==> config.mk <==
export PLATFORM = asap7
export DESIGN_NAME = sequencer_flat
export DESIGN_NICKNAME = d
export VERILOG_FILES = /design/src/rtl/tiny16_pkg.sv /design/src/rtl/sequencer_if.sv /design/src/rtl/sequencer_alu.sv /design/src/rtl/sequencer.sv /design/src/flat_wrapper.sv
export SDC_FILE = /design/constraint.sdc
export NUM_CORES = 1
export LEC_CHECK = 0
export BUFFER_PORTS_ARGS = -buffer_cell BUFx2_ASAP7_75t_R
export CAP_MARGIN = 20
export CORE_UTILIZATION = 55
export CORNER = WC
export DETAILED_ROUTE_END_ITERATION = 12
export GPL_ROUTABILITY_DRIVEN = 0
export GPL_TIMING_DRIVEN = 0
export PLACE_DENSITY = 0.84
export SLEW_MARGIN = 20
export SYNTH_ARGS = -nofsm -noshare
export SYNTH_HDL_FRONTEND = slang
export SYNTH_SLANG_ARGS = --single-unit
==> constraint.sdc <==
# times in ps, capacitances in fF
create_clock -name clk -period 1130 [get_ports clk]
set_input_delay 169.5 -clock clk [delete_from_list [all_inputs] [get_ports clk]]
set_output_delay 169.5 -clock clk [all_outputs]
set_load 10 [all_outputs]
==> src/rtl/tiny16_pkg.sv <==
// Shared definitions for the tiny16 sequencer: instruction fields, opcodes,
// FSM state encoding and small field-extraction helpers.
package tiny16_pkg;

  localparam int OP_MSB  = 15;
  localparam int OP_LSB  = 12;
  localparam int RD_MSB  = 11;
  localparam int RD_LSB  = 9;
  localparam int RS_MSB  = 8;
  localparam int RS_LSB  = 6;
  localparam int IMM_MSB = 7;
  localparam int IMM_LSB = 0;

  localparam logic [3:0] OP_NOP = 4'h0;
  localparam logic [3:0] OP_MOV = 4'h1;
  localparam logic [3:0] OP_LDI = 4'h2;
  localparam logic [3:0] OP_LD  = 4'h3;
  localparam logic [3:0] OP_ST  = 4'h4;
  localparam logic [3:0] OP_ADD = 4'h5;
  localparam logic [3:0] OP_SUB = 4'h6;
  localparam logic [3:0] OP_AND = 4'h7;
  localparam logic [3:0] OP_OR  = 4'h8;
  localparam logic [3:0] OP_XOR = 4'h9;
  localparam logic [3:0] OP_JMP = 4'hA;
  localparam logic [3:0] OP_JZ  = 4'hB;
  localparam logic [3:0] OP_HLT = 4'hF;

  typedef enum logic [2:0] {
    S_IDLE   = 3'd0,
    S_FETCH  = 3'd1,
    S_EXEC   = 3'd2,
    S_MEM    = 3'd3,
    S_BRANCH = 3'd4,
    S_HALT   = 3'd5
  } state_t;

  function automatic logic [3:0] ir_op(input logic [15:0] ir);
    return ir[OP_MSB:OP_LSB];
  endfunction

  function automatic logic [2:0] ir_rd(input logic [15:0] ir);
    return ir[RD_MSB:RD_LSB];
  endfunction

  function automatic logic [2:0] ir_rs(input logic [15:0] ir);
    return ir[RS_MSB:RS_LSB];
  endfunction

  function automatic logic [7:0] ir_imm8(input logic [15:0] ir);
    return ir[IMM_MSB:IMM_LSB];
  endfunction

  // Opcodes whose EXEC result comes from the ALU.
  function automatic logic is_alu_op(input logic [3:0] op);
    return (op == OP_MOV) || (op == OP_ADD) || (op == OP_SUB) ||
           (op == OP_AND) || (op == OP_OR)  || (op == OP_XOR);
  endfunction

endpackage

==> src/rtl/sequencer_if.sv <==
// Memory bus and register-file port bundle between the sequencer (master)
// and the memory/register-file side (slave).
interface sequencer_if;

  logic [15:0] mem_addr;
  logic        mem_rd;
  logic        mem_wr;
  logic [15:0] mem_wdata;
  logic [15:0] mem_rdata;
  logic        mem_ready;

  logic [2:0]  src_sel;
  logic [2:0]  dst_sel;
  logic        in_en;
  logic [15:0] in;
  logic        pc_inc;
  logic [15:0] src;
  logic [15:0] dst;

  modport master (
    output mem_addr, mem_rd, mem_wr, mem_wdata,
    input  mem_rdata, mem_ready,
    output src_sel, dst_sel, in_en, in, pc_inc,
    input  src, dst
  );

  modport slave (
    input  mem_addr, mem_rd, mem_wr, mem_wdata,
    output mem_rdata, mem_ready,
    input  src_sel, dst_sel, in_en, in, pc_inc,
    output src, dst
  );

endinterface

==> src/rtl/sequencer_alu.sv <==
// Combinational datapath for MOV and the two-operand ALU instructions;
// a is the destination register value, b the source register value.
module alu
  import tiny16_pkg::*;
(
  input  logic [3:0]  op,
  input  logic [15:0] a,
  input  logic [15:0] b,
  output logic [15:0] y
);

  always_comb begin
    y = '0;
    case (op)
      OP_MOV:  y = b;
      OP_ADD:  y = a + b;
      OP_SUB:  y = a - b;
      OP_AND:  y = a & b;
      OP_OR:   y = a | b;
      OP_XOR:  y = a ^ b;
      default: y = '0;
    endcase
  end

endmodule

==> src/rtl/sequencer.sv <==
// tiny16 instruction sequencer: fetches from memory, decodes and drives the
// external register file; r0 is the program counter.
//
//   state  | meaning
//   IDLE   | post-reset, one quiet cycle before the first fetch
//   FETCH  | read mem[r0]; on ready latch ir and pulse pc_inc
//   EXEC   | decode; register-only ops write back here
//   MEM    | LD/ST data transfer, held until mem_ready
//   BRANCH | taken JZ: r0 <= rs
//   HALT   | stopped until reset
module sequencer
  import tiny16_pkg::*;
(
  input  logic         clk,
  input  logic         rst,
  sequencer_if.master  bus,
  output logic         halted,
  output logic [15:0]  ir
);

  state_t      state;
  state_t      state_nxt;
  logic [3:0]  op;
  logic [2:0]  rd;
  logic [2:0]  rs;
  logic [7:0]  imm8;
  logic [15:0] alu_y;

  assign op   = ir_op(ir);
  assign rd   = ir_rd(ir);
  assign rs   = ir_rs(ir);
  assign imm8 = ir_imm8(ir);

  alu u_alu (
    .op (op),
    .a  (bus.dst),
    .b  (bus.src),
    .y  (alu_y)
  );

  always_ff @(posedge clk or posedge rst) begin
    if (rst) begin
      state <= S_IDLE;
      ir    <= '0;
    end else begin
      state <= state_nxt;
      if (state == S_FETCH && bus.mem_ready)
        ir <= bus.mem_rdata;
    end
  end

  // All strobes are decoded from state alone, so reset drops them at once.
  always_comb begin
    state_nxt     = state;
    bus.mem_addr  = '0;
    bus.mem_rd    = 1'b0;
    bus.mem_wr    = 1'b0;
    bus.mem_wdata = '0;
    bus.src_sel   = '0;
    bus.dst_sel   = '0;
    bus.in_en     = 1'b0;
    bus.in        = '0;
    bus.pc_inc    = 1'b0;
    halted        = 1'b0;

    case (state)
      S_IDLE: begin
        state_nxt = S_FETCH;
      end

      S_FETCH: begin
        bus.src_sel  = 3'd0;
        bus.mem_rd   = 1'b1;
        bus.mem_addr = bus.src;
        if (bus.mem_ready) begin
          bus.pc_inc = 1'b1;
          state_nxt  = S_EXEC;
        end
      end

      S_EXEC: begin
        bus.src_sel = rs;
        bus.dst_sel = (op == OP_JMP) ? 3'd0 : rd;
        state_nxt   = S_FETCH;
        if (is_alu_op(op)) begin
          bus.in_en = 1'b1;
          bus.in    = alu_y;
        end else begin
          case (op)
            OP_LDI: begin
              bus.in_en = 1'b1;
              bus.in    = {8'h00, imm8};
            end
            OP_JMP: begin
              bus.in_en = 1'b1;
              bus.in    = bus.src;
            end
            OP_LD, OP_ST: state_nxt = S_MEM;
            OP_JZ:        state_nxt = (bus.dst == 16'h0000) ? S_BRANCH : S_FETCH;
            OP_HLT:       state_nxt = S_HALT;
            default:      state_nxt = S_FETCH;
          endcase
        end
      end

      S_MEM: begin
        bus.src_sel = rs;
        bus.dst_sel = rd;
        if (op == OP_LD) begin
          bus.mem_rd   = 1'b1;
          bus.mem_addr = bus.src;
          if (bus.mem_ready) begin
            bus.in_en = 1'b1;
            bus.in    = bus.mem_rdata;
            state_nxt = S_FETCH;
          end
        end else begin
          bus.mem_wr    = 1'b1;
          bus.mem_addr  = bus.dst;
          bus.mem_wdata = bus.src;
          if (bus.mem_ready)
            state_nxt = S_FETCH;
        end
      end

      S_BRANCH: begin
        bus.dst_sel = 3'd0;
        bus.src_sel = rs;
        bus.in      = bus.src;
        bus.in_en   = 1'b1;
        state_nxt   = S_FETCH;
      end

      S_HALT: begin
        halted = 1'b1;
      end

      default: begin
        state_nxt = S_IDLE;
      end
    endcase
  end

endmodule

==> src/flat_wrapper.sv <==
// flat-port wrapper written by rule: the top's interface ports become plain ports
module sequencer_flat import tiny16_pkg::*;
  (clk, rst, halted, ir, bus_mem_addr, bus_mem_rd, bus_mem_wr, bus_mem_wdata, bus_mem_rdata, bus_mem_ready, bus_src_sel, bus_dst_sel, bus_in_en, bus_in, bus_pc_inc, bus_src, bus_dst);
  sequencer_if bus_i ();
  input  logic clk;
  input  logic rst;
  output logic halted;
  output logic [15:0] ir;
  output wire logic [$bits(bus_i.mem_addr)-1:0] bus_mem_addr;
  output wire logic [$bits(bus_i.mem_rd)-1:0] bus_mem_rd;
  output wire logic [$bits(bus_i.mem_wr)-1:0] bus_mem_wr;
  output wire logic [$bits(bus_i.mem_wdata)-1:0] bus_mem_wdata;
  input wire logic [$bits(bus_i.mem_rdata)-1:0] bus_mem_rdata;
  input wire logic [$bits(bus_i.mem_ready)-1:0] bus_mem_ready;
  output wire logic [$bits(bus_i.src_sel)-1:0] bus_src_sel;
  output wire logic [$bits(bus_i.dst_sel)-1:0] bus_dst_sel;
  output wire logic [$bits(bus_i.in_en)-1:0] bus_in_en;
  output wire logic [$bits(bus_i.in)-1:0] bus_in;
  output wire logic [$bits(bus_i.pc_inc)-1:0] bus_pc_inc;
  input wire logic [$bits(bus_i.src)-1:0] bus_src;
  input wire logic [$bits(bus_i.dst)-1:0] bus_dst;
  assign bus_mem_addr = bus_i.mem_addr;
  assign bus_mem_rd = bus_i.mem_rd;
  assign bus_mem_wr = bus_i.mem_wr;
  assign bus_mem_wdata = bus_i.mem_wdata;
  assign bus_i.mem_rdata = bus_mem_rdata;
  assign bus_i.mem_ready = bus_mem_ready;
  assign bus_src_sel = bus_i.src_sel;
  assign bus_dst_sel = bus_i.dst_sel;
  assign bus_in_en = bus_i.in_en;
  assign bus_in = bus_i.in;
  assign bus_pc_inc = bus_i.pc_inc;
  assign bus_i.src = bus_src;
  assign bus_i.dst = bus_dst;
  sequencer u_core (.clk(clk), .rst(rst), .bus(bus_i), .halted(halted), .ir(ir));
endmodule
==> asap7_excerpts/config.mk <==
# Some lines of asap7/config.mk
# A value set with ?= is a default, which the design's own settings replace.
export DONT_USE_CELLS          = *x1p*_ASAP7* *xp*_ASAP7*
export DONT_USE_CELLS          += SDF* ICG*
export IO_PLACER_H             ?= M4
export IO_PLACER_V             ?= M5
export PLACE_DENSITY ?= 0.60
export MIN_ROUTING_LAYER       ?= M2
export MIN_CLK_ROUTING_LAYER   ?= M4
export MAX_ROUTING_LAYER       ?= M7
==> asap7_excerpts/tech.lef <==
# Some lines of asap7/lef/asap7_tech_1x_201209.lef
LAYER M2
  TYPE ROUTING ;
  DIRECTION HORIZONTAL ;
  WIDTH 0.018 ;
  PITCH 0.045 0.036 ;
END M2
LAYER M3
  TYPE ROUTING ;
  DIRECTION VERTICAL ;
  PITCH 0.036 ;
  WIDTH 0.018 ;
END M3
LAYER M4
  TYPE ROUTING ;
  DIRECTION HORIZONTAL ;
  PITCH 0.048 ;
  WIDTH 0.024 ;
END M4
LAYER M5
  TYPE ROUTING ;
  DIRECTION VERTICAL ;
  PITCH 0.048 ;
  WIDTH 0.024 ;
END M5
LAYER M6
  TYPE ROUTING ;
  DIRECTION HORIZONTAL ;
  PITCH 0.064 ;
  WIDTH 0.032 ;
END M6
LAYER M7
  TYPE ROUTING ;
  DIRECTION VERTICAL ;
  PITCH 0.064 ;
  WIDTH 0.032 ;
  TYPE ROUTING ;
  DIRECTION VERTICAL ;
END M7
# Some lines of asap7/lef/asap7sc7p5t_28_R_1x_220121a.lef
SITE asap7sc7p5t
  CLASS CORE ;
  SIZE 0.054 BY 0.270 ;
END asap7sc7p5t
==> asap7_excerpts/setRC.tcl <==
# Some lines of asap7/setRC.tcl
# Resistance in kohm and capacitance in fF, per um of wire. Final timing uses extracted values instead.
set_layer_rc -layer M2 -resistance 4.62311E-02 -capacitance 1.84542E-01
set_layer_rc -layer M3 -resistance 3.63251E-02 -capacitance 1.53955E-01
set_layer_rc -layer M4 -resistance 2.03083E-02 -capacitance 1.89434E-01
set_layer_rc -layer M5 -resistance 1.93005E-02 -capacitance 1.71593E-01
set_layer_rc -layer M6 -resistance 1.18619E-02 -capacitance 1.76146E-01
set_layer_rc -layer M7 -resistance 1.25311E-02 -capacitance 1.47030E-01
set_wire_rc -signal -resistance 3.23151E-02 -capacitance 1.73323E-01
set_wire_rc -clock -resistance 5.13971E-02 -capacitance 1.44549E-01
==> asap7_excerpts/cells.lib <==
/* An excerpt, not the whole library; the values are those that the flow read. It holds, for a
   selection of cell families, the type with the most total area after synthesis of run 1. Some
   cells of the worst setup path after layout of run 1 are included. Delay tables are given for some
   arcs of that path, cut to the rows and columns near its slews and loads. Where several tables fit
   an arc's edges, the slowest sets its delay; tables that set no delay on this path are left out.
   All files have the units and conditions of the first. Everything else is left out. */
/* asap7/lib/NLDM/asap7sc7p5t_AO_RVT_SS_nldm_211120.lib.gz */
library (asap7sc7p5t_AO_RVT_SS_nldm_211120) {
  delay_model : table_lookup;
  capacitive_load_unit (1,ff);
  leakage_power_unit : "1pW";
  time_unit : "1ps";
  voltage_unit : "1V";
  nom_temperature : 100;
  nom_voltage : 0.63;
  operating_conditions (PVT_0P63V_100C) {
    process : 1;
    temperature : 100;
    voltage : 0.63;
  }
  lu_table_template (delay_template_7x7_x1) {
    variable_1 : input_net_transition;
    variable_2 : total_output_net_capacitance;
  }
  cell (AO21x1_ASAP7_75t_R) {
    area : 0.08748;
    leakage_power () {
      value : 1595.57;
    }
    pin (Y) {
      direction : output;
      function : "(A1 * A2) + (B)";
    }
    pin (A1) {
      direction : input;
      capacitance : 0.514506;
    }
    pin (A2) {
      direction : input;
      capacitance : 0.528252;
    }
    pin (B) {
      direction : input;
      capacitance : 0.529141;
    }
  }
  cell (AO221x2_ASAP7_75t_R) {
    area : 0.16038;
    pin (Y) {
      direction : output;
      function : "(A1 * A2) + (B1 * B2) + (C)";
      timing () {
        related_pin : "A2";
        timing_sense : positive_unate;
        timing_type : combinational;
        when : "(A1 * !B1 * !B2 * !C)";
        cell_rise (delay_template_7x7_x1) {
          index_1 ("20, 40");
          index_2 ("1.44, 2.88");
          values ( \
            "48.4465, 55.1301", \
            "53.6908, 60.3045" \
          );
        }
      }
    }
    pin (A1) {
      direction : input;
      capacitance : 0.436488;
    }
    pin (A2) {
      direction : input;
      capacitance : 0.404571;
    }
    pin (B1) {
      direction : input;
      capacitance : 0.483565;
    }
    pin (B2) {
      direction : input;
      capacitance : 0.450588;
    }
    pin (C) {
      direction : input;
      capacitance : 0.447812;
    }
  }
}
/* asap7/lib/NLDM/asap7sc7p5t_INVBUF_RVT_SS_nldm_220122.lib.gz */
library (asap7sc7p5t_INVBUF_RVT_SS_nldm_211120) {
  lu_table_template (delay_template_7x7_x1) {
    variable_1 : input_net_transition;
    variable_2 : total_output_net_capacitance;
  }
  cell (BUFx2_ASAP7_75t_R) {
    area : 0.0729;
    leakage_power () {
      value : 1885.9;
    }
    pin (Y) {
      direction : output;
      function : "A";
      timing () {
        related_pin : "A";
        timing_sense : positive_unate;
        timing_type : combinational;
        cell_fall (delay_template_7x7_x1) {
          index_1 ("40, 80");
          index_2 ("5.76, 11.52");
          values ( \
            "52.5143, 66.8659", \
            "64.2226, 78.8034" \
          );
        }
      }
    }
    pin (A) {
      direction : input;
      capacitance : 0.5065;
    }
  }
}
/* asap7/lib/NLDM/asap7sc7p5t_OA_RVT_SS_nldm_211120.lib.gz */
library (asap7sc7p5t_OA_RVT_SS_nldm_211120) {
  lu_table_template (delay_template_7x7_x1) {
    variable_1 : input_net_transition;
    variable_2 : total_output_net_capacitance;
  }
  cell (OA211x2_ASAP7_75t_R) {
    area : 0.11664;
    pin (Y) {
      direction : output;
      function : "(A1 * B * C) + (A2 * B * C)";
      timing () {
        related_pin : "A1";
        timing_sense : positive_unate;
        timing_type : combinational;
        cell_rise (delay_template_7x7_x1) {
          index_1 ("10, 20, 40");
          index_2 ("1.44, 2.88");
          values ( \
            "39.2214, 45.7299", \
            "42.1827, 48.7102", \
            "48.538, 54.9962" \
          );
        }
      }
    }
    pin (A1) {
      direction : input;
      capacitance : 0.452518;
    }
    pin (A2) {
      direction : input;
      capacitance : 0.481403;
    }
    pin (B) {
      direction : input;
      capacitance : 0.364942;
    }
    pin (C) {
      direction : input;
      capacitance : 0.375156;
    }
  }
}
/* asap7/lib/NLDM/asap7sc7p5t_SEQ_RVT_SS_nldm_220123.lib */
library (asap7sc7p5t_SEQ_RVT_SS_nldm_220123) {
  cell (DFFASRHQNx1_ASAP7_75t_R) {
    area : 0.37908;
    leakage_power () {
      value : 4004.39;
    }
    pin (QN) {
      direction : output;
      function : "IQN";
    }
    pin (CLK) {
      direction : input;
      capacitance : 0.433982;
    }
    pin (D) {
      direction : input;
      capacitance : 0.527811;
    }
    pin (RESETN) {
      direction : input;
      capacitance : 0.704025;
    }
    pin (SETN) {
      direction : input;
      capacitance : 1.02641;
    }
    ff (IQN,IQNN) {
      clear : "!SETN";
      clocked_on : "CLK";
      next_state : "!D";
      preset : "!RESETN";
    }
  }
}
/* asap7/lib/NLDM/asap7sc7p5t_SIMPLE_RVT_SS_nldm_211120.lib.gz */
library (asap7sc7p5t_SIMPLE_RVT_SS_nldm_211120) {
  lu_table_template (delay_template_7x7_x1) {
    variable_1 : input_net_transition;
    variable_2 : total_output_net_capacitance;
  }
  cell (AND2x2_ASAP7_75t_R) {
    area : 0.08748;
    leakage_power () {
      value : 2258.46;
    }
    pin (Y) {
      direction : output;
      function : "(A * B)";
    }
    pin (A) {
      direction : input;
      capacitance : 0.447496;
    }
    pin (B) {
      direction : input;
      capacitance : 0.490388;
    }
  }
  cell (FAx1_ASAP7_75t_R) {
    area : 0.20412;
    pin (CON) {
      direction : output;
      function : "(!A * !B) + (!A * !CI) + (!B * !CI)";
      timing () {
        related_pin : "CI";
        timing_sense : negative_unate;
        timing_type : combinational;
        when : "(!A * B)";
        cell_rise (delay_template_7x7_x1) {
          index_1 ("5, 10, 20");
          index_2 ("1.44, 2.88, 5.76");
          values ( \
            "37.3704, 55.892, 92.704", \
            "38.8267, 57.3897, 94.336", \
            "41.5366, 60.1928, 97.097" \
          );
        }
      }
    }
    pin (SN) {
      direction : output;
      function : "(A * B * !CI) + (A * !B * CI) + (!A * B * CI) + (!A * !B * !CI)";
    }
    pin (A) {
      direction : input;
      capacitance : 1.68142;
    }
    pin (B) {
      direction : input;
      capacitance : 1.83977;
    }
    pin (CI) {
      direction : input;
      capacitance : 1.3961;
    }
  }
  cell (XNOR2x2_ASAP7_75t_R) {
    area : 0.16038;
    leakage_power () {
      value : 3279.96;
    }
    pin (Y) {
      direction : output;
      function : "(A * B) + (!A * !B)";
    }
    pin (A) {
      direction : input;
      capacitance : 0.902191;
    }
    pin (B) {
      direction : input;
      capacitance : 0.858791;
    }
  }
}
; Cells and area after synthesis of run 1, for the excerpt's cell types
[synth_cells_by_type]
columns = lib_cell, n, area_um2
row1 = DFFASRHQNx1, 19, 7.203
row2 = XNOR2x2, 33, 5.293
row3 = AO21x1, 56, 4.899
row4 = AND2x2, 36, 3.149
row5 = BUFx2, 41, 2.989
row6 = OA211x2, 12, 1.400
row7 = FAx1, 1, 0.204
row8 = AO221x2, 1, 0.160
row9 = other types (29), 302, 31.143
row10 = total, 501, 56.439

; Slew, load and delay along the final worst setup path of run 1
; Loads are pin plus wire capacitance. Wire resistance can move a delay away from a plain table lookup.
[layout_path_start]
kind = reg2out
launch_clock_arrival_ps = 70.6
[layout_arcs]
columns = lib_cell, arc, edge_in_out, wire_delay_in_ps, in_slew_ps, load_fF, cell_delay_ps
row1 = DFFASRHQNx1, CLK->QN, rise->fall, 0.0, 53.9, 1.30, 104.1
row2 = BUFx2, A->Y, fall->fall, 0.1, 42.4, 7.57, 57.1
row3 = NOR2x1, B->Y, fall->rise, 1.4, 47.4, 2.11, 33.1
row4 = BUFx2, A->Y, rise->rise, 0.2, 44.2, 7.07, 56.7
row5 = AO21x1, A1->Y, rise->rise, 0.6, 58.0, 1.44, 40.7
row6 = XNOR2x2, B->Y, rise->fall, 0.1, 28.1, 1.43, 58.1
row7 = FAx1, CI->CON, fall->rise, 0.1, 18.9, 3.39, 66.2
row8 = INVx1, A->Y, rise->fall, 0.6, 127.5, 0.79, 30.3
row9 = AOI221x1, A2->Y, fall->rise, 0.0, 33.9, 1.05, 30.9
row10 = OA221x2, C->Y, rise->rise, 0.1, 45.5, 1.99, 43.9
row11 = OA211x2, A1->Y, rise->rise, 0.2, 25.0, 2.01, 46.3
row12 = AND2x4, A->Y, rise->rise, 0.3, 26.6, 1.75, 30.7
row13 = AO21x1, A1->Y, rise->rise, 0.2, 14.1, 2.76, 40.6
row14 = AO221x1, A1->Y, rise->rise, 0.4, 46.6, 1.47, 57.2
row15 = XOR2x1, A->Y, rise->rise, 0.1, 31.6, 1.25, 37.3
row16 = AO221x2, A2->Y, rise->rise, 0.2, 31.3, 1.03, 49.5
row17 = BUFx2, A->Y, rise->rise, 0.1, 21.3, 10.18, 59.0
[layout_capture]
arrival_ps = 918.0
required_time_ps = 960.5
path_slack_ps = 42.5

==> results of run 1 <==
## power by group through the flow
stage	sequential (µW)	clock [µW]	combinational, µW
2_1_floorplan	32.1	0	254
3_3_place_gp	32.8	0	301
3_5_place_dp	33.0	0	305
4_1_cts	32.5	10.0	305
5_1_grt	33.1	10.7	315
6_report	32.5	10.2	307
## metrics by stage
stage,std cells,hold slack (ps)
after floorplan,519,128
after global placement,704,110
after detailed placement,704,110
after CTS,708,109
after global routing,708,113
final,708,108
## worst max path at each step
stage	slack (ps)	to	from	cells past startpoint
floorplan	196	bus_in[12]	bus_src[0]	14
global placement	132	bus_in[14]	bus_src[0]	15
detailed placement	121	bus_in[14]	bus_src[0]	15
CTS	55	bus_in[14]	u_core.ir[13]	16
global route	23	bus_in[14]	u_core.ir[13]	16
finish	43	bus_in[14]	u_core.ir[14]	16
## registers in the layout, indices dropped and copies added (netlist names)
register      count
u_core.ir        16
u_core.state      3
## Yosys cell counts, types with 8 or more instances
master,count
AND2x2,36
OAI21x1,8
OA21x2,26
OA211x2,12
DFFASRHQNx1,19
OR3x1,11
BUFx2,41
AO221x1,22
MAJx2,11
AO22x1,32
XNOR2x2,33
NAND2x1,11
NOR2x1,18
AO32x1,16
OR2x2,27
OR4x1,8
INVx1,47
AND3x1,24
AO21x1,56
## area by class of cell
type                       instances  area [µm²]
buffer                            46        3.48
inverter                          47        2.07
timing repair buffer             111        8.09
fill                             579        33.0
tie                               19       0.831
tap                               74        2.16
multi-input combinational        388        43.7
clock buffer                       4       0.423
sequential                        19        7.20
## layer usage
layer | share of wire [%] | wire, µm | track usage (%) | vias up
M1 | - | - | - | 2060
M2 | 33 | 542 | 31.0 | 2947
M3 | 48 | 794 | 27.4 | 604
M4 | 16 | 265 | 2.88 | 88
M5 | 3.7 | 62 | 3.03 | 0
M6 | 0 | 0 | 0 | 0
M7 | 0 | 0 | 0 | -
## cell usage in the layout, fill, tap and decap left out, types with 11 or more instances in the layout
cell | Yosys | layout
BUFx2 | 41 | 155
AO21x1 | 56 | 56
INVx1 | 47 | 46
AND2x2 | 36 | 36
XNOR2x2 | 33 | 33
AO22x1 | 32 | 32
OR2x2 | 27 | 27
OA21x2 | 26 | 26
AND3x1 | 24 | 24
AO221x1 | 22 | 22
DFFASRHQNx1 | 19 | 19
TIEHIx1 | 1 | 19
NOR2x1 | 18 | 18
AO32x1 | 16 | 16
OA211x2 | 12 | 12
OR3x1 | 11 | 11
NAND2x1 | 11 | 11
MAJx2 | 11 | 11
## cell families after synthesis
logic type               after synthesis  share of synthesized area (%)
AO/OA/AOI/OAI                        187                           38.5
adder cells (fa/ha/maj)               12                           2.92
flip-flops                            19                           12.8
buffers and inverters                 93                           9.82
XOR/XNOR                              44                           12.7
other                                  1                         0.0775
AND/OR/NAND/NOR                      145                           23.2
## worst max-delay path, stage by stage, from the launching register on
cell and delay (ps):
DFFASRHQNx1 104, BUFx2 57, NOR2x1 33, BUFx2 57, AO21x1 41, XNOR2x2 58, FAx1 66, INVx1 30
AOI221x1 31, OA221x2 44, OA211x2 46, AND2x4 31, AO21x1 41, AO221x1 57, XOR2x1 37, AO221x2 50
BUFx2 59
==> impl_results.md, run 1 <==
* Via count at 5,699
* Seq pwr share at under 10%
* Die W at 12.1 µm
* Worst reg2reg setup slack at ~630 ps
* Reg2reg end: u_core.state[0]
* Final worst-path cycle share at a little over nine tenths
* Crit path time final at roughly 1100 ps
* Cell area after layout at 67.9 µm²
* Gr usage total at 13.3%
* WL per Instance at roughly 2.4 µm
* Critical path class: reg2out
* Row count at 37
* Pin count of the biggest net entering global routing at 20
* Syn_area_per_cell at about 0.11 µm²
* Tot Pwr at between 300 and 400 µW
* Highest clock rate at 0.920 GHz
* Via density at 8.05
* Placed inst area at 67.5 µm²
* CP Max Fanout at 10
* CTS Buf Count at 3
* Peak supply drop at 2480 µV
* Hold Crit Depth at 2
* Die H at 12.1 µm
* Crit end category: output port
* Internal power at 143 µW
* Drt first-iter violations at approximately 200
* Synth warn at 1
* Worst Path Arrival at 918 ps
* Max Cap Viol at 0
* Async SR Flop Fraction at 100%
* Post-synth cell types at 37
* Pre-CTS setup slack at 121 ps
* Worst skew pair latency at 70 ps
* LEAKAGE at approximately 0.78 µW
* R2R Path Start: u_core.ir[15]
* Ys flop type: DFFASRHQNx1
* Core Box Area at about 100 µm²
* Final slew viol count at 0
* Post_cts resized at 0
* Number of global-route vias before repair at about 5,200
* Instance count of the mapped netlist at 501
* First-pass GRT wire length at roughly 2600 µm
* # diodes at 0
* Hold Path End: u_core.ir[1]
* Flops & latches, synth at 19
* Final Util at 67.3%
* Run status: finished clean
* Final TNS setup at 0 ps
* Normalized max-slew margin at just under 60%
* Cell area after synthesis at 56.4 µm²
* Htree depth at 1
* I/O Pins at 126
* Required time worst endpoint at 961 ps
* Net Switching at 206 µW
* Final hold violations at 0
* Worst Setup Start Kind: flop
* Clock Tree Buf Depth at 2
* Hold Path Class: reg2reg
* Clock power frac at around 2.9%
* HP Start: u_core.ir[1]
* Post-synthesis sequential area ratio at 12.8%
* Worst R2R Path Depth at 7
* Cts hold-fix bufs at 0
* Layout cell share with drive strength beyond 1 at 51.3%
* Final worst setup slack at around 43 ps
* Final net count at about 690
* Die Area at 147 µm²
* Port buffer count at about 110
* Clock sinks at 19
* Grt ovf at 0
* Pwr Density at 5150 nW/µm²
* Clock Skews at 5.90 ps
* Area grow syn2layout at 20.3%
* Post-DRT Antenna Nets at 0
* Area contributors post-synth: DFFASRHQNx1 (13%), XNOR2x2 (9.4%), AO21x1 (8.7%)
* Routed WL at 1670 µm
* Synth top area share at 12.8%
* Final setup vio count at 0
* Post-CTS setup buffer count at 0
* Initial Utilization at 55.9%
* Post-DP HPWL at 1340 µm
* Cell taking the most area after synthesis: DFFASRHQNx1
* CTS tree: done
* Residual DRC at 0
* Clock slew at reported path FFs at 54 ps
* First drt pass iteration count at 4
* Slew @ Worst Pin at about 130 ps
* RSZ-0062 raised after global routing: no
* Sw Share at 58.8%
* Root Buffer: BUFx2
* Combinational share of power at 87.8%
Power figures use the tool's default switching activity.
==> run 2: changes to the inputs <==
--- a/config.mk
+++ b/config.mk
@@ -5,14 +5,15 @@
 export SDC_FILE = /design/constraint.sdc
 export NUM_CORES = 1
 export LEC_CHECK = 0
+export ABC_AREA = 1
 export BUFFER_PORTS_ARGS = -buffer_cell BUFx2_ASAP7_75t_R
 export CAP_MARGIN = 20
-export CORE_UTILIZATION = 55
+export CORE_UTILIZATION = 51
 export CORNER = WC
 export DETAILED_ROUTE_END_ITERATION = 12
 export GPL_ROUTABILITY_DRIVEN = 0
 export GPL_TIMING_DRIVEN = 0
-export PLACE_DENSITY = 0.84
+export PLACE_DENSITY = 0.8
 export SLEW_MARGIN = 20
 export SYNTH_ARGS = -nofsm -noshare
 export SYNTH_HDL_FRONTEND = slang
==> constraint.sdc (replaced) <==
# times in ps, capacitances in fF
create_clock -name clk -period 990 [get_ports clk]
set_input_delay 148.5 -clock clk [delete_from_list [all_inputs] [get_ports clk]]
set_output_delay 148.5 -clock clk [all_outputs]
set_load 10 [all_outputs]
==> run 2 against run 1 <==
Effect of this change: sequential power grew 18%; routed wire length grew 8.6%; sequential share of layout area shrank 1.3 points; clock-buffer cell count is the same; clock power is essentially flat; clock skew shrank 2.4 ps; total power grew 15%; highest routed layer unchanged; combinational power grew 15%; first-iteration DRC count shrank 43%; core utilization shrank 5.6 points; register-to-register slack lost 64 ps; final cell count grew 17%.
==> impl_results.md, run 2 <==
* Layout cell share with drive strength beyond 1 at 33.6%
* Area grow syn2layout at 17.8%
* Critical path class: reg2out
* Final worst-path cycle share at 93.7%
* Tot Pwr at 402 µW
* Post-synthesis sequential area ratio at 11.0%
* Core Box Area at about 120 µm²
* Post-synth top cells: INVx1 (80), NOR2x1 (72), AO21x1 (57)
* Final net count at approximately 800
* Worst path max stage delay at 144 ps
* Post-DRT Antenna Nets at 0
* Die W at 13.3 µm
* Net Switching at 251 µW
* Post-CTS setup buffer count at 0
* Die H at 13.3 µm
* Final setup vio count at 0
* Crit-path slowest cell: DFFASRHQNx1
* Worst skew pair latency at 74 ps
* Initial Utilization at 52.4%
* First-pass GRT wire length at 2820 µm
* Pwr Density at 5210 nW/µm²
* Max FFs per register at 16
* First drt pass iteration count at 5
* Cell area after layout at 77.2 µm²
* Clock sinks at 19
* Die Area at 178 µm²
* LEAKAGE at 0.886 µW
* Pin count of the biggest net entering global routing at 20
* Final hold violations at 0
* Worst Path Arrival at about 800 ps
* Via count at about 6,000
* Area contributors post-synth: DFFASRHQNx1 (11%), NOR2x1 (9.6%), OAI21x1 (9.3%)
* Cell taking the most area after synthesis: DFFASRHQNx1
* Worst Setup Start Kind: flop
* Placed inst area at 76.8 µm²
* Internal power at 149 µW
* Required time worst endpoint at roughly 840 ps
* Clock Skews at about 3.5 ps
* CTS Buf Count at 3
* WP buf/inv at 3
* Commonest non-fill, non-tap cell in the layout: BUFx2
* WL per Instance at 2.18 µm
* Ys flop type: DFFASRHQNx1
* Grt ovf at 0
* CP Max Fanout at 10
* Cell count after placement at a little over 800
* Slew @ Worst Pin at between 150 and 200 ps
* Cell area after synthesis at approximately 66 µm²
* Drt first-iter violations at 112
* Final TNS setup at 0 ps
* Gr usage total at 12.2%
* Seq pwr share at 9.6%
* CP delay by family, top: simple AND/OR/NAND/NOR gates
* Sw Share at 62.6%
* Normalized max-slew margin at between 40% and 50%
* Port buffer count at 111
* Peak supply drop at 4650 µV
* Run status: finished clean
* Root Buffer: BUFx4
* Post-synth cell types at 40
* Crit end category: output port
* Count leader, synth: INVx1
* Clock Tree Buf Depth at 2
* Synth warn at 1
* Clock slew at reported path FFs at 33 ps
* Crit-path cells: INVx4, NAND2x2, NOR2x2, BUFx12f, OAI21x1, AOI21x1, NOR2x1, NAND2x1, OAI21x1, AOI21x1, NOR2x2, NOR2x1, XNOR2x1, AOI21x1, OAI21x1, BUFx2
* Post-DP HPWL at 1520 µm
* Final slew viol count at 0
* Routed WL at ~1800 µm
* Synth top area share at 11.0%
* Instance count of the mapped netlist at 613
* Combinational share of power at 87.8%
* Post_cts resized at 0
* Crit path time final at 928 ps
* Most frequent cells in the layout: BUFx2 (144), INVx1 (79), NOR2x1 (72)
* RSZ-0062 raised after global routing: no
* Residual DRC at 0
* CTS tree: done
* Row count at 41
* Number of global-route vias before repair at 5,809
* Hold Path Class: in2async
* Largest regs: u_core.ir x16, u_core.state x3
* Htree depth at 1
* Via density at 7.40
* Fin cells at slightly above 800
* Max Cap Viol at 0
* I/O Pins at about 130
* Async SR Flop Fraction at 100%
* Flops & latches, synth at 19
* Clock power frac at 2.6%
* Cts hold-fix bufs at 0
* Syn_area_per_cell at 0.107 µm²
* Final Util at 61.8%
* Largest Register: u_core.ir
* Highest clock rate at 1.08 GHz
* # diodes at 0
## run 2: path summary, 6_finish.rpt
kind / startpoint / end / slack, ps / cells after the start
hold / removal: rst / u_core.ir[1] / 100 / 2
max in group asynchronous: rst / u_core.ir[10] / 851 / 2
min in group clk: bus_mem_rdata[3] / u_core.ir[3] / 104 / 2
setup reg to reg: u_core.state[2] / u_core.ir[8] / 564 / 7
setup / recovery: u_core.ir[13] / bus_in[11] / 62 / 16
hold reg to reg: u_core.ir[3] / u_core.ir[3] / 113 / 2
## run 2: through the flow
step | setup WS, ps | hold slack [ps]
after detailed placement | 110 | 113
after global placement | 119 | 112
final | 62.5 | 100
after global routing | 34.5 | 101
after floorplan | 187 | 109
after CTS | 68.7 | 104
## run 2: layout make-up
class / count / area, µm²
plain buffers: 44 / 4.26
clock buffers: 4 / 0.379
fillers: 745 / 47.8
inverters: 85 / 3.98
multi-input cells: 464 / 50.0
flip-flops and latches: 19 / 7.20
well taps: 82 / 2.39
tie cells: 19 / 0.831
repair buffers: 111 / 8.09
## run 2: logic make-up after synthesis
group	after synthesis	synth area share [%]
xor gates and xnor gates	21	5.19
adders and majority gates	2	0.512
DFF	19	11.0
other	1	0.0668
AOI/OAI and AO/OA	227	39.0
and+or+nand+nor	214	31.6
buffers and inverters	129	12.6
## run 2: power by group through the flow
stage | Clock (µW) | Combinational (µW) | Sequential, µW
after floorplan | 0 | 292 | 37.8
after global placement | 0 | 349 | 38.6
after detailed placement | 0 | 351 | 39.0
after CTS | 10.6 | 352 | 38.5
after global routing | 11.2 | 364 | 39.1
final | 10.5 | 353 | 38.5
## run 2: metal layers
metal | up-vias | wire length, µm | track usage [%]
M1 | 2307 | - | -
M2 | 3244 | 591 | 26.9
M3 | 494 | 918 | 26.5
M4 | 80 | 239 | 3.07
M5 | 0 | 58 | 2.30
M6 | 0 | 0 | 0
M7 | - | 0 | 0
